`src/rtl/cache_fill_sm.sv`:
```
// Cache line-fill engine: fetches a missed line one word per memory request,
// writes each returned word into the data array, then writes the tag and signals completion.
module cache_fill_sm #(
   parameter int ADDR_W     = 32,
   parameter int DATA_W     = 32,
   parameter int WORDS_LOG2 = 2
) (
   input  logic                  clk,
   input  logic                  rst,
   input  logic                  miss_req,
   input  logic [ADDR_W-1:0]     miss_addr,
   output logic                  mem_rd_req,
   output logic [ADDR_W-1:0]     mem_rd_addr,
   input  logic                  mem_rd_gnt,
   input  logic                  mem_rd_valid,
   input  logic [DATA_W-1:0]     mem_rd_data,
   output logic                  line_we,
   output logic [WORDS_LOG2-1:0] line_word,
   output logic [DATA_W-1:0]     line_wdata,
   output logic                  tag_we,
   output logic [ADDR_W-1:0]     tag_addr,
   output logic                  mem_done,
   output logic [2:0]            fill_state
);

   localparam int LINE_WORDS = 1 << WORDS_LOG2;
   localparam logic [WORDS_LOG2:0] CNT_FULL = (WORDS_LOG2+1)'(LINE_WORDS);

   typedef enum logic [2:0] {
      IDLE   = 3'd0,
      ISSUE  = 3'd1,
      WAIT   = 3'd2,
      COMMIT = 3'd3,
      DONE   = 3'd4
   } state_t;

   state_t              state, state_nxt;
   logic [ADDR_W-1:0]   base, base_nxt;
   logic [ADDR_W-1:0]   addr_hold, tag_hold;
   logic [WORDS_LOG2:0] issue_cnt, issue_nxt;
   logic [WORDS_LOG2:0] recv_cnt, recv_nxt;

   // Address outputs are re-registered every cycle so they hold when unqualified.
   always_ff @(posedge clk) begin
      if (!rst) begin
         state     <= IDLE;
         base      <= '0;
         issue_cnt <= '0;
         recv_cnt  <= '0;
         addr_hold <= '0;
         tag_hold  <= '0;
      end else begin
         state     <= state_nxt;
         base      <= base_nxt;
         issue_cnt <= issue_nxt;
         recv_cnt  <= recv_nxt;
         addr_hold <= mem_rd_addr;
         tag_hold  <= tag_addr;
      end
   end

   always_comb begin
      state_nxt   = state;
      base_nxt    = base;
      issue_nxt   = issue_cnt;
      recv_nxt    = recv_cnt;
      mem_rd_req  = 1'b0;
      mem_rd_addr = addr_hold;
      line_we     = 1'b0;
      line_word   = '0;
      line_wdata  = '0;
      tag_we      = 1'b0;
      tag_addr    = tag_hold;
      mem_done    = 1'b0;

      case (state)
         IDLE: begin
            if (miss_req) begin
               base_nxt                   = miss_addr;
               base_nxt[WORDS_LOG2-1:0]   = '0;
               issue_nxt                  = '0;
               recv_nxt                   = '0;
               state_nxt                  = ISSUE;
            end
         end
         ISSUE, WAIT: begin
            if (state == ISSUE) begin
               mem_rd_req  = 1'b1;
               mem_rd_addr = {base[ADDR_W-1:WORDS_LOG2], issue_cnt[WORDS_LOG2-1:0]};
               if (mem_rd_gnt) begin
                  issue_nxt = issue_cnt + 1'b1;
                  if (issue_nxt == CNT_FULL) state_nxt = WAIT;
               end
            end
            // A completed line wins over the ISSUE->WAIT move.
            if (mem_rd_valid && (recv_cnt < CNT_FULL)) begin
               line_we    = 1'b1;
               line_word  = recv_cnt[WORDS_LOG2-1:0];
               line_wdata = mem_rd_data;
               recv_nxt   = recv_cnt + 1'b1;
               if (recv_nxt == CNT_FULL) state_nxt = COMMIT;
            end
         end
         COMMIT: begin
            tag_we    = 1'b1;
            tag_addr  = base;
            state_nxt = DONE;
         end
         DONE: begin
            mem_done  = 1'b1;
            state_nxt = IDLE;
         end
         default: state_nxt = IDLE;
      endcase
   end

   assign fill_state = state;

endmodule

```
`config.mk`:
```
export PLATFORM = ihp-sg13g2
export DESIGN_NAME = cache_fill_sm
export DESIGN_NICKNAME = d
export VERILOG_FILES = /design/src/rtl/cache_fill_sm.sv
export SDC_FILE = /design/constraint.sdc
export NUM_CORES = 1
export LEC_CHECK = 0
export BUFFER_PORTS_ARGS = -buffer_cell sg13g2_buf_4
export CORE_MARGIN = 25
export CORE_UTILIZATION = 40
export CTS_CLUSTER_SIZE = 7
export DETAILED_ROUTE_END_ITERATION = 10
export PLACE_DENSITY = 0.66
export SETUP_SLACK_MARGIN = 0.05
export SLEW_MARGIN = 20
export SYNTH_ARGS = -nofsm -noshare
export SYNTH_HDL_FRONTEND = slang
export SYNTH_SLANG_ARGS = --single-unit
```
`constraint.sdc`:
```
create_clock -name clk -period 2.4 [get_ports clk]
set_input_delay 0.24 -clock clk [delete_from_list [all_inputs] [get_ports clk]]
set_output_delay 0.24 -clock clk [all_outputs]
set_load 0.02 [all_outputs]
```
==> impl_metrics.env, run 1 <==
export IMPL_outcome="complete, but fails checks"
export IMPL_violations="fanout limit"
export IMPL_cp_common_cell="buf_4"
export IMPL_drcViolationCount=0
export IMPL_first_global_vias=4235
export IMPL_crit_path_start_kind="flip-flop"
export IMPL_critPathBufInv=4
export IMPL_period_minus_slack_ns=1.970
export IMPL_slew_limit_headroom_pct=84.64
export IMPL_critPathCaptureType="output port"
export IMPL_nets=822
export IMPL_vias_per_cell=5.032
export IMPL_gp_congestion=0.5654
export IMPL_synth_area_per_cell_um2=19.92
export IMPL_required_ns=2.16
export IMPL_cpLargestDelayFamily="buffers and inverters"
export IMPL_hold_start="rst"
export IMPL_syn_inst=450
export IMPL_yosysSeqAreaShare_pct=56.28
export IMPL_grt_pass1_wl_mm=30.99
export IMPL_rsz0062_at_grt="false"
export IMPL_clk_pin_slew_worst_paths_ns=0.03
export IMPL_syn_area_mm2=0.008965
export IMPL_netlist_cell_type_count=28
export IMPL_cts_repair_resize_count=0
export IMPL_dieArea_mm2=0.03988
export IMPL_pwr_share_comb_pct=6.3
export IMPL_diodes=0
export IMPL_drv_slew=0
export IMPL_cts_sinks=103
export IMPL_path_class="flip-flop to output port"
export IMPL_die_h_um=199.7
export IMPL_synth_seq_cells=103
export IMPL_cp_arrival_ns=1.73
export IMPL_holdPathEnd="tag_hold[14]$_SDFF_PN0_"
export IMPL_htree_num_levels=4
export IMPL_r2r_start="fill_state[0]$_SDFFE_PN0P_"
export IMPL_r2r_cells=7
export IMPL_fin_crit_sh_pct=82.10
export IMPL_start_util_pct=40.87
export IMPL_yosysTopAreaCell="dfrbpq_1"
export IMPL_cts_tree="done"
export IMPL_r2r_end="base[19]$_SDFFE_PN0P_"
export IMPL_p_leak_nw=676.4
export IMPL_row_count=39
export IMPL_finClkSkew_ns=0.005173
export IMPL_grt_overflow=0
export IMPL_tightest_slew_ns=0.3851
export IMPL_firstDrtPassIters=4
export IMPL_power_internal_mw=3.514
export IMPL_critPathMaxFanout=8
export IMPL_finish_instance_area_mm2=0.01276
export IMPL_holdCritPathClass="input port to flip-flop"
export IMPL_postCtsSetupRepairBufs=0
export IMPL_cts_root_buf="buf_8"
export IMPL_yosysTopAreaCellShare_pct=56.28
export IMPL_core_mm2=0.02194
export IMPL_synthTopCellsByArea="dfrbpq_1 56%, mux2_1 13%, and2_1 10%"
export IMPL_grt_max_degree=17
export IMPL_wl_per_cell_um=26.96
export IMPL_clkPwrFrac_pct=36.4
export IMPL_cp_depth=6
export IMPL_ys_flop_type="dfrbpq_1"
export IMPL_finalHoldViolCount=0
export IMPL_crit_chain="buf_1, nand3_1, buf_4, buf_4, mux2_1, buf_4"
export IMPL_areaGrowthSynthToFinish_pct=42.30
export IMPL_clockBufferDepth=2
export IMPL_ios=174
export IMPL_placed_cell_area_mm2=0.01196
export IMPL_antenna_found_initial=0
export IMPL_finalSetupTns_ns=0
export IMPL_grtUsageTotal_pct=7.024
export IMPL_drtIter0Drc=128
export IMPL_seq_power_share_pct=57.3
export IMPL_cts_buffers=17
export IMPL_cpPeakStageDelay_ns=0.37
export IMPL_drive_above_1_share_pct=25.53
export IMPL_vias=3824
export IMPL_worst_path_max_delay_cell="nand3_1"
export IMPL_tap_cells=0
export IMPL_die_w_um=199.7
export IMPL_hold_depth=2
export IMPL_setup_viol=0
export IMPL_swShare_pct=15.74
export IMPL_powerDensity_mw_per_mm2=327.0
export IMPL_ant_nets=0
export IMPL_yosys_warnings=1
export IMPL_r2r_slack_ns=0.73
export IMPL_insertion_delay_ns=0.30
export IMPL_post_dp_hpwl_mm=17.09
export IMPL_fmax_mhz=507.5
export IMPL_maxCapViolations=0
export IMPL_port_buffer_count=171
export IMPL_fanout_violations=1
export IMPL_power_switching_uw=656.7
export IMPL_hold_buffers=0
export IMPL_peakVddDrop_mv=4.250
export IMPL_drt_wl_total_mm=20.49
-- layer usage --
layer	global-route usage, %	vias to the layer above	wire length, um
Metal4	0	0	170
Metal2	18.38	1705	11580
Metal1	-	2093	-
Metal3	10.59	26	8738
Metal5	0	-	0
-- final cells by class --
class | count | area, um2
multi-input combinational | 302 | 3280
inverter | 6 | 32.66
sequential | 103 | 5046
timing repair buffer | 220 | 2852
clock inverter | 9 | 48.99
fill | 1145 | 9179
clock buffer | 17 | 749.3
tie | 103 | 747.5
-- worst reg2reg max path, stage delays in order, from the launching register on --
cell and delay [ns]:
dfrbpq_1 0.22, buf_1 0.16, nor2b_1 0.31, nand2_1 0.32
buf_1 0.21, buf_1 0.18, nand2_1 0.07, a21oi_1 0.07
-- placed cells by master (no fill, tap or decap), drive strengths merged, types with 6 or more instances in the layout --
master,synthesis,final
nand2,36,36
mux2,63,63
nor2,6,6
nand3,33,33
a21oi,37,37
and2,101,101
buf,38,237
nor3,7,7
tiehi,1,103
dfrbpq,103,103
inv,6,15
-- worst max-delay path by stage --
stage / to / start
2_1_floorplan: line_wdata[18] / fill_state[1]$_SDFFE_PN0P_
5_1_grt: tag_addr[2] / fill_state[0]$_SDFFE_PN0P_
3_3_place_gp: tag_addr[2] / fill_state[0]$_SDFFE_PN0P_
6_report: tag_addr[2] / fill_state[0]$_SDFFE_PN0P_
3_5_place_dp: tag_addr[2] / fill_state[0]$_SDFFE_PN0P_
4_1_cts: tag_addr[2] / fill_state[0]$_SDFFE_PN0P_
-- synthesized netlist by cell type (2+ instances only) --
cell / instances
nand4_1: 3
nand2b_1: 2
nor2b_1: 4
a21oi_1: 37
dfrbpq_1: 103
buf_4: 2
nand2_1: 35
mux2_1: 63
nor2_1: 4
buf_8: 11
inv_1: 6
o21ai_1: 4
nand3_1: 33
nor2_2: 2
buf_16: 3
nor3_1: 6
buf_2: 8
and2_1: 101
buf_1: 14
-- metrics by stage --
step | cells | power [mW] | hold slack [ns] | util (%) | worst slack (ns)
floorplan | 552 | 2.561 | 0.2841 | - | 1.238
global placement | 734 | 2.672 | 0.2988 | 54.52 | 0.7697
detailed placement | 734 | 2.678 | 0.3041 | 54.52 | 0.7387
CTS | 760 | 4.209 | 0.09802 | 58.16 | 0.4111
global route | 760 | 4.301 | 0.09601 | 58.16 | 0.3090
finish | 760 | 4.172 | 0.1116 | 58.16 | 0.4296
-- cell families after synthesis --
group | Yosys count | synth area share (%)
compound gates | 43 | 4.432
xor+xnor | 1 | 0.1619
buf+inv | 44 | 7.043
flops | 103 | 56.28
mux | 63 | 12.75
other cells | 1 | 0.08096
simple gates | 195 | 19.25
-- flip-flops by register name, indices dropped and copies added (netlist names) --
name and flops:
base 30, tag_hold 32, issue_cnt 3, addr_hold 32
fill_state 3, recv_cnt 3
-- power by group through the flow --
| stage | Combinational (mW) | Sequential [mW] | Clock [mW] |
|---|---|---|---|
| final | 0.264 | 2.39 | 1.52 |
| after global routing | 0.292 | 2.39 | 1.62 |
| after CTS | 0.267 | 2.39 | 1.55 |
| after detailed placement | 0.265 | 2.41 | 0 |
| after global placement | 0.261 | 2.41 | 0 |
| after floorplan | 0.154 | 2.41 | 0 |
Power figures use the tool's default switching activity.
==> inputs of run 2 (changes only) <==
- clock period: 2.4 -> 1.9 ns (I/O delays scaled with it)
==> run 2 against run 1 <==
  * The run still ends with fanout limit unresolved
  * First-iteration DRC count grew 15%
  * Power grew 26%
  * Combinational power grew 30%
  * Sequential share of layout area shrank 0.28 points
  * Critical path type unchanged
  * Largest power group unchanged
==> impl_metrics.env, run 2 (synthesized netlist as in run 1, its figures left out) <==
export IMPL_swShare_pct=15.77
export IMPL_path_class="flip-flop to output port"
export IMPL_fin_crit_sh_pct=91.46
export IMPL_powerDensity_mw_per_mm2=410.8
export IMPL_required_ns=1.71
export IMPL_finalHoldViolCount=0
export IMPL_largestRegisters="addr_hold: 32 flops, tag_hold: 32 flops, base: 30 flops"
export IMPL_finish_instance_area_mm2=0.01285
export IMPL_r2r_start="fill_state[2]$_SDFFE_PN0P_"
export IMPL_diodes=0
export IMPL_vias=3850
export IMPL_critPathMaxFanout=8
export IMPL_clockBufferDepth=2
export IMPL_hold_buffers=0
export IMPL_r2r_cells=7
export IMPL_drtIter0Drc=147
export IMPL_firstDrtPassIters=4
export IMPL_grtUsageTotal_pct=7.027
export IMPL_ios=174
export IMPL_critPathCaptureType="output port"
export IMPL_drive_above_1_share_pct=25.78
export IMPL_drv_slew=0
export IMPL_grt_overflow=0
export IMPL_post_place_ws_ns=0.3995
export IMPL_dieArea_mm2=0.03988
export IMPL_power_switching_uw=832.3
export IMPL_hold_depth=2
export IMPL_insertion_delay_ns=0.29
export IMPL_hold_start="rst"
export IMPL_fillers=1178
export IMPL_startpoint="fill_state[0]$_SDFFE_PN0P_"
export IMPL_dpl_cell_count=736
export IMPL_cts_root_buf="buf_8"
export IMPL_tap_cells=0
export IMPL_cpPeakStageDelay_ns=0.26
export IMPL_p_leak_nw=664.9
export IMPL_outcome="complete, but fails checks"
export IMPL_setup_viol=0
export IMPL_slew_limit_headroom_pct=87.91
export IMPL_cp_arrival_ns=1.55
export IMPL_wl_per_cell_um=26.97
export IMPL_ant_nets=0
export IMPL_gp_congestion=0.5688
export IMPL_tightest_slew_ns=0.3031
export IMPL_cts_tree="done"
export IMPL_peakVddDrop_mv=5.859
export IMPL_rsz0062_at_grt="false"
export IMPL_fanout_violations=1
export IMPL_drt_wl_total_mm=20.82
export IMPL_final_cell_mix="172 x buf_4, 103 x dfrbpq_1, 103 x tiehi, 101 x and2_1, 63 x mux2_1"
export IMPL_cts_buffers=17
export IMPL_post_dp_hpwl_mm=17.19
export IMPL_antenna_found_initial=0
export IMPL_clkPwrFrac_pct=36.3
export IMPL_holdCritPathClass="input port to flip-flop"
export IMPL_drcViolationCount=0
export IMPL_seq_power_share_pct=57.2
export IMPL_cts_sinks=103
export IMPL_die_h_um=199.7
export IMPL_placed_cell_area_mm2=0.01196
export IMPL_layout_setup_ws_ns=0.1623
export IMPL_maxCapViolations=0
export IMPL_power_internal_mw=4.444
export IMPL_layout_commonest_cell="buf_4"
export IMPL_die_w_um=199.7
export IMPL_pwr_share_comb_pct=6.5
export IMPL_core_mm2=0.02194
export IMPL_htree_num_levels=4
export IMPL_finalNonFillerCells=772
export IMPL_period_minus_slack_ns=1.738
export IMPL_areaGrowthSynthToFinish_pct=43.31
export IMPL_vias_per_cell=4.987
export IMPL_worst_path_max_delay_cell="dfrbpq_1"
export IMPL_finalSetupTns_ns=0
export IMPL_port_buffer_count=171
export IMPL_start_util_pct=40.87
export IMPL_cp_common_cell="buf_1"
export IMPL_violations="fanout limit"
export IMPL_clk_pin_slew_worst_paths_ns=0.03
export IMPL_crit_chain="xnor2_1, nor3_2, buf_1, buf_1, buf_1, and2_1, buf_4"
export IMPL_row_count=39
export IMPL_grt_pass1_wl_mm=30.83
export IMPL_finClkSkew_ns=0.002801
export IMPL_grt_max_degree=17
export IMPL_crit_path_start_kind="flip-flop"
export IMPL_final_core_util_pct=58.57
export IMPL_first_global_vias=4125
export IMPL_nets=834
export IMPL_fmax_mhz=575.5
-- run 2: critical path: cells and delay by family, from the launching register on --
family	cells	cell delay (ns)
buffers and inverters	4	0.51
AND/OR/NAND/NOR	2	0.28
flip-flops	1	0.26
XOR/XNOR	1	0.20
-- run 2: area by class of cell --
cell class              count  area [um2]  area share (%)
tie cells                 103       747.5           5.818
inverters                   6       32.66          0.2542
clock inverters             9       48.99          0.3813
repair buffers            232        2943           22.91
clock buffers              17       749.3           5.832
flip-flops and latches    103        5046           39.27
multi-input cells         302        3280           25.53
-- run 2: path summary, 6_finish.rpt --
path	endpoint	slack [ns]
setup / recovery	line_wdata[22]	0.16
hold reg to reg	base[10]$_SDFFE_PN0P_	0.31
hold / removal	tag_hold[14]$_SDFF_PN0_	0.06
setup reg to reg	base[11]$_SDFFE_PN0P_	0.49
-- run 2: per-layer routing --
| layer | vias to the layer above | track usage, % | routed length (um) |
|---|---|---|---|
| Metal1 | 2116 | - | - |
| Metal2 | 1708 | 18.15 | 11850 |
| Metal3 | 26 | 10.77 | 8816 |
| Metal4 | 0 | 0 | 151 |
| Metal5 | - | 0 | 0 |
-- run 2: per-stage QoR --
step                      hold WS (ns)  power (mW)
after floorplan                 0.2841       3.234
after global placement          0.2987       3.377
after detailed placement        0.3070       3.385
after CTS                      0.05174       5.319
after global routing           0.03786       5.439
final                          0.06489       5.277
-- run 2: repair_timing --
item,CTS,global route
gates resized for setup,0,2
setup buffers,0,10
endpoints found under the hold margin,0,0
setup endpoints to repair,0,39
-- run 2: power groups by stage --
stage               combinational, mW  sequential, mW  clock (mW)
floorplan                       0.195            3.04           0
global placement                0.332            3.05           0
detailed placement              0.337            3.05           0
CTS                             0.338            3.02        1.96
global route                    0.375            3.02        2.04
finish                          0.342            3.02        1.92
==> inputs of run 3 (changes only) <==
- BUFFER_PORTS_ARGS: -buffer_cell sg13g2_buf_4 -> default
- DONT_BUFFER_PORTS: default -> 1
- PLACE_DENSITY: 0.66 -> 0.56
- SLEW_MARGIN: 20 -> 40
==> run 3 against run 2 <==
  * The flow finishes with violations (hold timing, fanout limit)
  * Non-clock buffer count down 151
  * Flip-flop and latch count stayed put
  * Via count down 12%
  * Count of clock-buffer cells in the layout unchanged
  * Sequential share of layout area grew 7.4 points
  * Maximum frequency increased by 2.7%
  * Clock power hardly changed
  * Largest power group unchanged
  * Critical path depth fell by 3
  * Setup slack gained 0.045 ns
  * Final cell count down 20%
  * Clock skew rose by 0.0059 ns
==> impl_metrics.env, run 3 (synthesized netlist as in run 1, its figures left out) <==
export IMPL_placed_cell_area_mm2=0.009429
export IMPL_dieArea_mm2=0.03988
export IMPL_ant_nets=0
export IMPL_port_buffer_count=0
export IMPL_violations="hold timing, fanout limit"
export IMPL_areaGrowthSynthToFinish_pct=20.64
export IMPL_hold_depth=1
export IMPL_critPathMaxFanout=8
export IMPL_clockBufferDepth=2
export IMPL_tightest_slew_ns=0.4105
export IMPL_seq_power_share_pct=58.0
export IMPL_period_minus_slack_ns=1.693
export IMPL_firstDrtPassIters=4
export IMPL_required_ns=1.71
export IMPL_wl_metal2_mm=10.17
export IMPL_r2r_slack_ns=0.45
export IMPL_dr_wl_metal3_mm=9.375
export IMPL_top_layer="Metal4"
export IMPL_fin_crit_sh_pct=89.08
export IMPL_startpoint="fill_state[0]$_SDFFE_PN0P_"
export IMPL_critPathBufInv=2
export IMPL_dpl_cell_count=557
export IMPL_drtIter0Drc=121
export IMPL_finish_instance_area_mm2=0.01082
export IMPL_path_class="flip-flop to output port"
export IMPL_cpLargestDelayFamily="buffers and inverters"
export IMPL_holdPathEnd="addr_hold[11]$_SDFF_PN0_"
export IMPL_tap_cells=0
export IMPL_insertion_delay_ns=0.31
export IMPL_cts_tree="done"
export IMPL_finalSetupTns_ns=0
export IMPL_first_global_vias=3552
export IMPL_finalHoldViolCount=26
export IMPL_vias=3387
export IMPL_htree_num_levels=4
export IMPL_hold_ws_ns=-0.01220
export IMPL_r2r_start="fill_state[0]$_SDFFE_PN0P_"
export IMPL_r2r_cells=6
export IMPL_drt_wl_total_mm=19.72
export IMPL_die_h_um=199.7
export IMPL_power_switching_uw=824.0
export IMPL_worst_path_max_delay_cell="dfrbpq_1"
export IMPL_swShare_pct=15.83
export IMPL_gp_congestion=0.6277
export IMPL_antenna_found_initial=0
export IMPL_critPathCaptureType="output port"
export IMPL_vias_per_cell=5.454
export IMPL_finalNonFillerCells=621
export IMPL_post_dp_hpwl_mm=15.12
export IMPL_die_w_um=199.7
export IMPL_setup_viol=0
export IMPL_largestRegisters="addr_hold: 32 flops, tag_hold: 32 flops, base: 30 flops"
export IMPL_wl_per_cell_um=31.76
export IMPL_grt_pass1_wl_mm=28.46
export IMPL_grtUsageTotal_pct=6.627
export IMPL_slew_limit_headroom_pct=83.63
export IMPL_cts_sinks=103
export IMPL_powerDensity_mw_per_mm2=481.2
export IMPL_crit_path_start_kind="flip-flop"
export IMPL_maxCapViolations=0
export IMPL_drive_above_1_share_pct=4.187
export IMPL_cts_root_buf="buf_8"
export IMPL_drcViolationCount=0
export IMPL_finClkSkew_ns=0.008678
export IMPL_final_cell_mix="103 x dfrbpq_1, 103 x tiehi, 101 x and2_1, 63 x mux2_1, 42 x buf_1"
export IMPL_clkPwrFrac_pct=37.1
export IMPL_wl_metal4_um=170
export IMPL_nets=683
export IMPL_row_count=39
export IMPL_r2r_end="base[17]$_SDFFE_PN0P_"
export IMPL_peakVddDrop_mv=13.48
export IMPL_cp_common_cell="buf_1"
export IMPL_fanout_violations=1
export IMPL_start_util_pct=40.87
export IMPL_grt_max_degree=45
export IMPL_clk_pin_slew_worst_paths_ns=0.03
export IMPL_p_leak_nw=766.1
export IMPL_diodes=0
export IMPL_power_internal_mw=4.380
export IMPL_cp_arrival_ns=1.50
export IMPL_core_mm2=0.02194
export IMPL_fillers=1222
export IMPL_ios=174
export IMPL_cts_buffers=17
export IMPL_holdCritPathClass="input port to flip-flop"
export IMPL_outcome="complete, but fails checks"
export IMPL_pwr_share_comb_pct=4.9
export IMPL_crit_chain="buf_1, nand2_2, buf_1, mux2_1"
export IMPL_fmax_mhz=590.8
export IMPL_grt_overflow=0
export IMPL_cpPeakStageDelay_ns=0.31
export IMPL_hold_start="rst"
export IMPL_drv_slew=0
export IMPL_rsz0062_at_grt="false"
## run 3: per-stage QoR
step,utilization (%),power (mW),setup slack (ns),hold slack [ns]
floorplan,-,3.234,0.7882,0.2841
finish,49.31,5.205,0.2074,-0.01220
detailed placement,42.99,3.250,0.4148,0.3036
global route,49.31,5.357,0.04999,0.007042
global placement,42.99,3.246,0.4291,0.2999
CTS,49.16,5.241,0.1139,0.0002549
## run 3: area by class of cell
type / instances / area, um2 / share of cell area, %
flip-flops and latches: 103 / 5046 / 46.65
repair buffers: 81 / 910.8 / 8.421
clock buffers: 17 / 749.3 / 6.928
inverters: 6 / 32.66 / 0.3020
tie cells: 103 / 747.5 / 6.912
multi-input cells: 302 / 3280 / 30.33
clock inverters: 9 / 48.99 / 0.4529
## run 3: power by group through the flow
stage	logic (mW)	clock network [mW]	registers [mW]
after global routing	0.285	2.05	3.02
after floorplan	0.195	0	3.04
final	0.255	1.93	3.02
after global placement	0.198	0	3.05
after CTS	0.255	1.96	3.02
after detailed placement	0.201	0	3.05
## run 3: metal layers
metal | vias up | track usage [%]
Metal5 | - | 0
Metal4 | 0 | 0
Metal3 | 34 | 10.82
Metal2 | 1540 | 16.27
Metal1 | 1813 | -
## run 3: worst max path at each step
stage | endpoint | slack (ns) | cells after the start
after floorplan | line_wdata[18] | 0.79 | 6
after global placement | tag_hold[6]$_SDFF_PN0_ | 0.43 | 6
after detailed placement | addr_hold[29]$_SDFF_PN0_ | 0.41 | 5
after CTS | tag_addr[6] | 0.11 | 5
after global routing | mem_rd_addr[11] | 0.05 | 4
final | mem_rd_addr[31] | 0.21 | 4
## run 3: what timing repair did
item | CTS | global route
endpoints found under the hold margin | 31 | 0
setup buffers | 0 | 2
hold buffers | 34 | 0
endpoints found under the setup margin | 0 | 29
resized for setup | 0 | 2
